==> config.mk <==
export PLATFORM = ihp-sg13g2
export DESIGN_NAME = bbox_scanner_flat
export DESIGN_NICKNAME = d
export VERILOG_FILES = /design/src/rtl/bbox_scanner_pkg.sv /design/src/rtl/bbox_scanner_if.sv /design/src/rtl/bbox_scanner_clip.sv /design/src/rtl/bbox_scanner.sv /design/src/flat_wrapper.sv
export SDC_FILE = /design/constraint.sdc
export NUM_CORES = 1
export LEC_CHECK = 0
export BUFFER_PORTS_ARGS = -buffer_cell sg13g2_buf_2
export CAP_MARGIN = 20
export CORE_UTILIZATION = 53
export DETAILED_ROUTE_END_ITERATION = 6
export PLACE_DENSITY = 0.82
export SLEW_MARGIN = 20
export SYNTH_ARGS = -nofsm -noshare
export SYNTH_HDL_FRONTEND = slang
export SYNTH_SLANG_ARGS = --single-unit
==> constraint.sdc <==
create_clock -name clk -period 2.1 [get_ports clk]
set_input_delay 0.105 -clock clk [delete_from_list [all_inputs] [get_ports clk]]
set_output_delay 0.105 -clock clk [all_outputs]
set_load 0.02 [all_outputs]
==> src/rtl/bbox_scanner_pkg.sv <==
// bbox_pkg: coordinate format, screen bounds and scanner state shared by the
// bounding-box stage and bbox_scanner.
package bbox_pkg;
   localparam int COORD_W   = 16;
   localparam int FRAC_BITS = 6;
   localparam int INT_W     = COORD_W - FRAC_BITS;
   localparam int SCREEN_W  = 320;
   localparam int SCREEN_H  = 240;
   localparam int CNT_W     = 17;
   localparam logic [COORD_W-1:0] HALF_PIX = COORD_W'(1 << (FRAC_BITS - 1));
   typedef enum logic [1:0] {IDLE, SCAN, DONE} state_t;
endpackage

==> src/rtl/bbox_scanner_if.sv <==
// bbox_if / pix_if: bounding-box input bus and pixel-sample output bus.
interface bbox_if;
   import bbox_pkg::*;
   logic [COORD_W-1:0] xmin, xmax, ymin, ymax;
   logic               bbox_valid, bbox_ready;
   modport master(output xmin, xmax, ymin, ymax, bbox_valid, input bbox_ready);
   modport slave(input xmin, xmax, ymin, ymax, bbox_valid, output bbox_ready);
endinterface

interface pix_if;
   import bbox_pkg::*;
   logic [COORD_W-1:0] px, py;
   logic               pix_valid, pix_ready, pix_last;
   modport master(output px, py, pix_valid, pix_last, input pix_ready);
   modport slave(input px, py, pix_valid, pix_last, output pix_ready);
endinterface

==> src/rtl/bbox_scanner_clip.sv <==
// bbox_clip: screen clamp and empty-box detection on integer pixel bounds;
// clamping only exists when BBOX_SCANNER_CLIP_EN is defined.
module bbox_clip
   import bbox_pkg::*;
(
   input  logic [INT_W-1:0] xmin,
   input  logic [INT_W-1:0] xmax,
   input  logic [INT_W-1:0] ymin,
   input  logic [INT_W-1:0] ymax,
   output logic [INT_W-1:0] xmax_clip,
   output logic [INT_W-1:0] ymax_clip,
   output logic             empty
);
`ifdef BBOX_SCANNER_CLIP_EN
   localparam logic [INT_W-1:0] XLIM = INT_W'(SCREEN_W - 1);
   localparam logic [INT_W-1:0] YLIM = INT_W'(SCREEN_H - 1);
   assign xmax_clip = xmax > XLIM ? XLIM : xmax;
   assign ymax_clip = ymax > YLIM ? YLIM : ymax;
   // an off-screen min always exceeds the clamped max, so this also covers it
   assign empty = xmin > xmax_clip || ymin > ymax_clip;
`else
   assign xmax_clip = xmax;
   assign ymax_clip = ymax;
   assign empty = xmin > xmax || ymin > ymax;
`endif
endmodule

==> src/rtl/bbox_scanner.sv <==
// bbox_scanner: walks each accepted bounding box in raster order, one pixel-centre
// sample per cycle. Define BBOX_SCANNER_CLIP_EN to clip boxes to the screen.
module bbox_scanner
   import bbox_pkg::*;
(
   input  logic             clk,
   input  logic             rst,
   bbox_if.slave            bb,
   pix_if.master            pix,
   output logic             done,
   output logic [CNT_W-1:0] pix_count
);
   state_t           state, nxt;
   logic             rdy;
   logic [INT_W-1:0] cx, cy, xmin, xmax, ymax;
   logic [INT_W-1:0] in_xmin, in_xmax, in_ymin, in_ymax, xmax_clip, ymax_clip;
   logic             empty, accept, fire, at_end;
   logic             unused_frac;

   assign in_xmin = bb.xmin[COORD_W-1:FRAC_BITS];
   assign in_xmax = bb.xmax[COORD_W-1:FRAC_BITS];
   assign in_ymin = bb.ymin[COORD_W-1:FRAC_BITS];
   assign in_ymax = bb.ymax[COORD_W-1:FRAC_BITS];
   assign unused_frac = ^{bb.xmin[FRAC_BITS-1:0], bb.xmax[FRAC_BITS-1:0],
                          bb.ymin[FRAC_BITS-1:0], bb.ymax[FRAC_BITS-1:0]};

   bbox_clip u_clip (
      .xmin(in_xmin), .xmax(in_xmax), .ymin(in_ymin), .ymax(in_ymax),
      .xmax_clip(xmax_clip), .ymax_clip(ymax_clip), .empty(empty)
   );

   always_comb begin
      accept = state == IDLE && rdy && bb.bbox_valid;
      fire   = state == SCAN && pix.pix_ready;
      at_end = cx == xmax && cy == ymax;
      nxt    = state == IDLE ? (accept ? (empty ? DONE : SCAN) : IDLE)
             : state == SCAN ? (fire && at_end ? DONE : SCAN) : IDLE;
   end

   // ready is registered so it stays low through the reset cycle itself
   always_ff @(posedge clk or posedge rst) begin
      if (rst) begin
         state     <= IDLE;
         rdy       <= 1'b0;
         cx        <= '0;
         cy        <= '0;
         xmin      <= '0;
         xmax      <= '0;
         ymax      <= '0;
         pix_count <= '0;
      end else begin
         state <= nxt;
         rdy   <= nxt == IDLE;
         if (accept) begin
            xmin      <= in_xmin;
            xmax      <= xmax_clip;
            ymax      <= ymax_clip;
            cx        <= in_xmin;
            cy        <= in_ymin;
            pix_count <= '0;
         end else if (fire) begin
            pix_count <= pix_count + 1'b1;
            if (!at_end) begin
               cx <= cx == xmax ? xmin : cx + 1'b1;
               cy <= cx == xmax ? cy + 1'b1 : cy;
            end
         end
      end
   end

   assign bb.bbox_ready = rdy;
   assign pix.pix_valid = state == SCAN;
   assign pix.pix_last  = state == SCAN && at_end;
   assign pix.px        = state == SCAN ? {cx, {FRAC_BITS{1'b0}}} | HALF_PIX : '0;
   assign pix.py        = state == SCAN ? {cy, {FRAC_BITS{1'b0}}} | HALF_PIX : '0;
   assign done          = state == DONE;
endmodule

==> src/flat_wrapper.sv <==
// flat-port wrapper written by rule: the top's interface ports become plain ports
module bbox_scanner_flat import bbox_pkg::*;
  (clk, rst, done, pix_count, bb_xmin, bb_xmax, bb_ymin, bb_ymax, bb_bbox_valid, bb_bbox_ready, pix_px, pix_py, pix_pix_valid, pix_pix_last, pix_pix_ready);
  bbox_if bb_i ();
  pix_if pix_i ();
  input  logic clk;
  input  logic rst;
  output logic done;
  output logic [CNT_W-1:0] pix_count;
  input wire logic [$bits(bb_i.xmin)-1:0] bb_xmin;
  input wire logic [$bits(bb_i.xmax)-1:0] bb_xmax;
  input wire logic [$bits(bb_i.ymin)-1:0] bb_ymin;
  input wire logic [$bits(bb_i.ymax)-1:0] bb_ymax;
  input wire logic [$bits(bb_i.bbox_valid)-1:0] bb_bbox_valid;
  output wire logic [$bits(bb_i.bbox_ready)-1:0] bb_bbox_ready;
  output wire logic [$bits(pix_i.px)-1:0] pix_px;
  output wire logic [$bits(pix_i.py)-1:0] pix_py;
  output wire logic [$bits(pix_i.pix_valid)-1:0] pix_pix_valid;
  output wire logic [$bits(pix_i.pix_last)-1:0] pix_pix_last;
  input wire logic [$bits(pix_i.pix_ready)-1:0] pix_pix_ready;
  assign bb_i.xmin = bb_xmin;
  assign bb_i.xmax = bb_xmax;
  assign bb_i.ymin = bb_ymin;
  assign bb_i.ymax = bb_ymax;
  assign bb_i.bbox_valid = bb_bbox_valid;
  assign bb_bbox_ready = bb_i.bbox_ready;
  assign pix_px = pix_i.px;
  assign pix_py = pix_i.py;
  assign pix_pix_valid = pix_i.pix_valid;
  assign pix_pix_last = pix_i.pix_last;
  assign pix_i.pix_ready = pix_pix_ready;
  bbox_scanner u_core (.clk(clk), .rst(rst), .bb(bb_i), .pix(pix_i), .done(done), .pix_count(pix_count));
endmodule
==> flow_summary.yaml, run 1 <==
power_and_ir_drop:
  power_frac_comb: 0.293
  p_leak_uw: 0.356
  clock_power_share: 0.178
  switching_power_uw: 1480
  pwr-share-seq: 0.529
  power.total_uw: 5370
  vdd_drop_max_uv: 7920
  p_per_area_nw_per_um2: 575
  p_int_uw: 3890
  swShare: 0.276
setup_path:
  crit_start: "u_core.cx[7]"
  endpoint_kind: "flop"
  required_ns: 2.31
  arrival_ns: 2.13
  cp-start-kind: "flop"
  r2r_start: "u_core.cx[7]"
  crit_type: "reg -> reg"
  crit_fanout: 8
sta:
  relSlewSlack: 0.846
  rsz0062_at_grt: "false"
  maxSlewViolCount: 0
  hold_violations: 0
  timing.fmax_ghz: 0.521
  fin_tns_setup_ns: 0
  drv_fanout: 1
  tightestPinTransition_ns: 0.385
  setup_viol: 0
  post-route-period-util: 0.914
  fin_crit_ns: 1.92
  finClkSkew_ns: 0.00579
routing:
  num_vias: 3752
  wl_per_cell_um: 25.2
  drc: 0
  vias_per_cell: 6.06
  wl_um: 15600
  drtIter0Drc: 200
  drtAntennaViolNets: 0
  first_pass_iters: 4
clocking:
  post_cts_resized: 0
  cts_tree: "built"
  cts.reportedPaths.clkPinSlew_ns: 0.03
  htree_num_levels: 4
  cts_buffer_depth: 2
  cts_root_buf: "buf_4"
  clk_latency_ns: 0.33
  cts_num_sinks: 70
  cts_buffers: 17
job:
  cap_violations: 0
yosys:
  yosysMostFrequentCell: "dfrbpq_1"
  synth_commonest_cells: "dfrbpq_1 (70), nand2_1 (51), nor2_1 (38), mux2_1 (30), xnor2_1 (30)"
  synth-seq-cells: 70
  syn-cell-area_um2: 7530
  yosysWarnings: 1
  netlist_instances: 463
  syn_avg_cell_area_um2: 16.3
  yosys-top-cells-area: "dfrbpq_1 (46%), mux2_1 (7.2%), xnor2_1 (5.8%)"
  synth.distinct_cells: 32
  ys.flop_type: "dfrbpq_1"
  synth_seq_area_share: 0.456
  synth_top_area_share: 0.456
  synth_area_leader_cell: "dfrbpq_1"
layout:
  drive_gt1_frac: 0.183
  fill_cells: 645
  multi_input_area_um2: 3650
  syn_to_final_growth_pct: 24.1
  ff_latch_area_um2: 3430
  diodes: 0
  nNetsFinal: 679
grt:
  gr-usage-all-layers: 0.0903
  antenna_found_initial: 0
  grt-ovfl-total: 0
  grt_use_metal2: 0.245
  gr-usage-metal4: 0.000773
  grt_pass1_wl_um: 24600
  globalRoutemetal3Util: 0.130
  top_usage_layer: "Metal2"
  grt_pass1_vias: 3791
  grt_max_degree: 17
status:
  violations: "fanout limit"
  status: "complete, but fails checks"
min_path:
  holdCritStartpoint: "bb_ymin[6]"
  hold_path_class: "in -> reg"
floorplan:
  core_um2: 13900
  num_rows: 31
  die_w_um: 154
  die_area_um2: 23800
  start_util: 0.542
  io_pins: 121
  tap_cells: 0
  die_h_um: 154
place:
  io_buffers: 86
  place_congestion: 0.500
  hpwl_um: 11800
[metal layers]
| layer | wire length (µm) | part of all wire |
|---|---|---|
| Metal2 | 8370 | 0.54 |
| Metal3 | 6580 | 0.42 |
| Metal4 | 639 | 0.041 |
| Metal5 | 0 | 0 |
[through the flow]
stage	instance area, µm²	instances	setup WS (ns)	util	hold WS [ns]
floorplan	7590	472	0.531	-	0.201
global placement	8280	554	0.296	0.596	0.283
detailed placement	8280	554	0.264	0.596	0.284
CTS	9280	615	0.228	0.668	0.000116
global route	9340	619	0.0352	0.672	0.00479
finish	9340	619	0.181	0.672	0.00702
[timing repair]
item,CTS,global route
setup buffers,0,0
hold endpoints to repair,38,4
hold buffers,34,4
[cells in the final DEF (no fill, tap or decap), types with 4 or more instances in the layout]
| cell type | n |
|---|---|
| o21ai_1 | 25 |
| nand4_1 | 9 |
| nor3_1 | 12 |
| nand2b_1 | 9 |
| xor2_1 | 25 |
| a22oi_1 | 16 |
| a221oi_1 | 8 |
| nand2_1 | 51 |
| nor2b_1 | 9 |
| nand3_1 | 9 |
| buf_1 | 30 |
| and2_1 | 25 |
| buf_2 | 87 |
| dfrbpq_1 | 70 |
| mux2_1 | 30 |
| tielo | 10 |
| nor2_1 | 38 |
| inv_1 | 32 |
| dlygate4sd3_1 | 38 |
| buf_8 | 16 |
| a21oi_1 | 17 |
| nand3b_1 | 4 |
| xnor2_1 | 30 |
[registers in the layout, summed over array words and instances (netlist names)]
| signal | cells |
|---|---|
| u_core.cy | 10 |
| u_core.xmax | 10 |
| u_core.bb.bbox_ready | 1 |
| u_core.ymax | 10 |
| u_core.state | 2 |
| u_core.pix_count | 17 |
| u_core.cx | 10 |
| u_core.xmin | 10 |
[worst max-delay path, cell delays in order (launching register included)]
cell and delay (ns):
dfrbpq_1 0.27, xor2_1 0.12, nor4_2 0.15, nand4_1 0.33, nor2b_2 0.16, nor2_2 0.14
nor2_1 0.34, buf_1 0.17, nand2_1 0.07, nand2_1 0.04
[final timing paths]
| kind | endpoint | slack (ns) | cells after the start |
|---|---|---|---|
| max | u_core.cx[2] | 0.18 | 9 |
| min | u_core.cy[0] | 0.007 | 3 |
| max reg2reg | u_core.cx[2] | 0.18 | 9 |
| min reg2reg | u_core.pix_count[6] | 0.31 | 2 |
| max in group asynchronous | u_core.xmin[0] | 1.37 | 5 |
| min in group asynchronous | u_core.pix_count[12] | 0.08 | 2 |
[final cells by class]
class | instances | share of cell area
multi-input cells | 335 | 0.390
flip-flops and latches | 70 | 0.367
repair buffers | 155 | 0.174
clock buffers | 17 | 0.0419
inverters | 22 | 0.0128
tie cells | 10 | 0.00777
clock inverters | 10 | 0.00583
[kinds of logic after synthesis]
kind of cell              Yosys count  synth area share
DFF                                70             0.456
other                               1          0.000964
buffers and inverters              57            0.0588
AOI/OAI and AO/OA                  68            0.0925
muxes                              30            0.0723
xor gates and xnor gates           55             0.106
and+or+nand+nor                   182             0.214
[power by group through the flow]
stage / Combinational [µW] / Sequential [µW] / Clock (µW)
floorplan: 1180 / 2750 / 0
CTS: 1560 / 2830 / 965
global route: 1720 / 2890 / 1030
detailed placement: 1510 / 2850 / 0
finish: 1570 / 2840 / 957
global placement: 1480 / 2830 / 0
Note: power is estimated with default switching activity, not from simulation.
==> run 2, diff against run 1 <==
- clock period: 2.1 -> 1.8 ns (I/O delays scaled with it)
==> run 2 against run 1 <==
The run still ends with fanout limit unresolved. Worst hold slack improved by 0.058 ns. Cell count rose by 2.3%. Design area rose by 1.5%. Via count rose by 1.9%. Worst setup slack got worse by 0.046 ns. Clock power rose by 17%. Sequential share of layout area fell by 0.53 points. Non-clock buffer count rose by 14. Fmax rose by 15%. Clock-buffer cell count did not move. Critical endpoint is now u_core.cy[3].
==> flow_summary.yaml, run 2 (same netlist as run 1, synthesis figures left out) <==
status:
  status: "complete, but fails checks"
  violations: "fanout limit"
sta:
  setup_viol: 0
  timing.fmax_ghz: 0.600
  rsz0062_at_grt: "false"
  fin_crit_ns: 1.67
  tightestPinTransition_ns: 0.356
  hold_violations: 0
  fin_tns_setup_ns: 0
  relSlewSlack: 0.858
  maxSlewViolCount: 0
  finClkSkew_ns: 0.00318
  post-route-period-util: 0.925
  drv_fanout: 1
grt:
  grt_pass1_wl_um: 26000
  antenna_found_initial: 0
  grt_max_degree: 17
  gr-usage-all-layers: 0.0945
  grt_pass1_vias: 3961
  grt-ovfl-total: 0
min_path:
  min_path_cells: 3
  hold_path_class: "in -> reg"
setup_path:
  crit_fanout: 5
  required_ns: 1.99
  path_cells: "xor2_1, nor4_2, nand4_1, nor4_2, and2_1, buf_1, nand2_1, xor2_1, o21ai_1"
  crit_type: "reg -> reg"
  crit_cells: 9
  arrival_ns: 1.86
  cp_slowest_stage_delay_ns: 0.22
  r2r_cells: 9
  endpoint_kind: "flop"
  crit_family: "simple AND/OR/NAND/NOR gates"
  cp.buffers_inverters: 1
  slowest_stage: "nand4_1"
  cp-start-kind: "flop"
clocking:
  cts.reportedPaths.clkPinSlew_ns: 0.03
  cts_root_buf: "buf_4"
  htree_num_levels: 4
  cts_num_sinks: 70
  cts_buffers: 17
  cts_setup_buffers: 0
  clk_latency_ns: 0.32
  cts_tree: "built"
  cts_buffer_depth: 2
routing:
  vias_per_cell: 6.04
  wl_per_cell_um: 26.0
  metal3_wirelength_um: 6720
  wl_um: 16400
  wl_metal2_um: 8680
  drtAntennaViolNets: 0
  routed-wl-metal4_um: 1010
  num_vias: 3824
  first_pass_iters: 4
  drc: 0
  drtIter0Drc: 261
layout:
  nNetsFinal: 693
  diodes: 0
  fill_cells: 614
  drive_gt1_frac: 0.185
  regMostFlops: "u_core.pix_count"
  multi_input_area_um2: 3660
  largest_register_ff_count: 17
  final_cells: 633
  final_cell_mix: "buf_2 (90), dfrbpq_1 (70), nand2_1 (51)"
  ff_latch_area_um2: 3430
  layout_commonest_cell: "buf_2"
  syn_to_final_growth_pct: 25.9
job:
  cap_violations: 0
power_and_ir_drop:
  vdd_drop_max_uv: 12000
  p_per_area_nw_per_um2: 669
  p_leak_uw: 0.353
  power.total_uw: 6340
place:
  dp_cells: 566
  place_congestion: 0.501
  io_buffers: 86
  hpwl_um: 12300
floorplan:
  io_pins: 121
  num_rows: 31
  start_util: 0.542
  die_area_um2: 23800
  tap_cells: 0
  die_w_um: 154
  core_um2: 13900
  die_h_um: 154
-- run 2: worst min-delay path, cell delays in order --
cell and delay, ns:
buf_2 0.08, a21oi_1 0.07, or3_1 0.08
-- run 2: repair_timing --
action                                  in CTS  in global routing
gates resized for setup                      0                  1
hold buffers                                40                  0
endpoints found under the hold margin       49                  0
endpoints found under the setup margin       0                  5
-- run 2: metrics by stage --
stage / util / setup WS, ns / instance area, µm² / hold WS (ns)
after floorplan: - / 0.231 / 7590 / 0.186
after global placement: 0.602 / 0.221 / 8370 / 0.272
after detailed placement: 0.602 / 0.159 / 8370 / 0.276
after CTS: 0.681 / 0.124 / 9470 / 0.0486
after global routing: 0.682 / 0.000566 / 9480 / 0.0511
final: 0.682 / 0.135 / 9480 / 0.0649
-- run 2: report_power, final --
part | internal [µW] | switching, µW
clock network | 685 | 431
registers | 2940 | 326
logic | 944 | 1010
total | 4570 | 1770
-- run 2: final timing paths --
path / startpoint / to / slack [ns]
min: pix_pix_ready / u_core.state[0] / 0.06
max: u_core.cx[6] / u_core.cy[3] / 0.13
min reg2reg: u_core.pix_count[3] / u_core.pix_count[3] / 0.32
min in group asynchronous: rst / u_core.pix_count[8] / 0.23
max in group asynchronous: rst / u_core.ymax[8] / 1.15
max reg2reg: u_core.cx[6] / u_core.cy[3] / 0.13
-- run 2: layout make-up --
| class | count | area share |
|---|---|---|
| Clock buffer | 17 | 0.0413 |
| Sequential cell | 70 | 0.362 |
| Clock inverter | 10 | 0.00574 |
| Inverter | 22 | 0.0126 |
| Multi-Input combinational cell | 335 | 0.386 |
| Tie cell | 10 | 0.00766 |
| Timing Repair Buffer | 169 | 0.185 |
-- run 2: per-layer routing --
| metal | global-route usage | part of all wire | vias to the layer above |
|---|---|---|---|
| Metal5 | 0 | 0.0017 | - |
| Metal4 | 0.00212 | 0.061 | 3 |
| Metal3 | 0.136 | 0.41 | 170 |
| Metal2 | 0.254 | 0.53 | 1721 |
| Metal1 | - | - | 1930 |
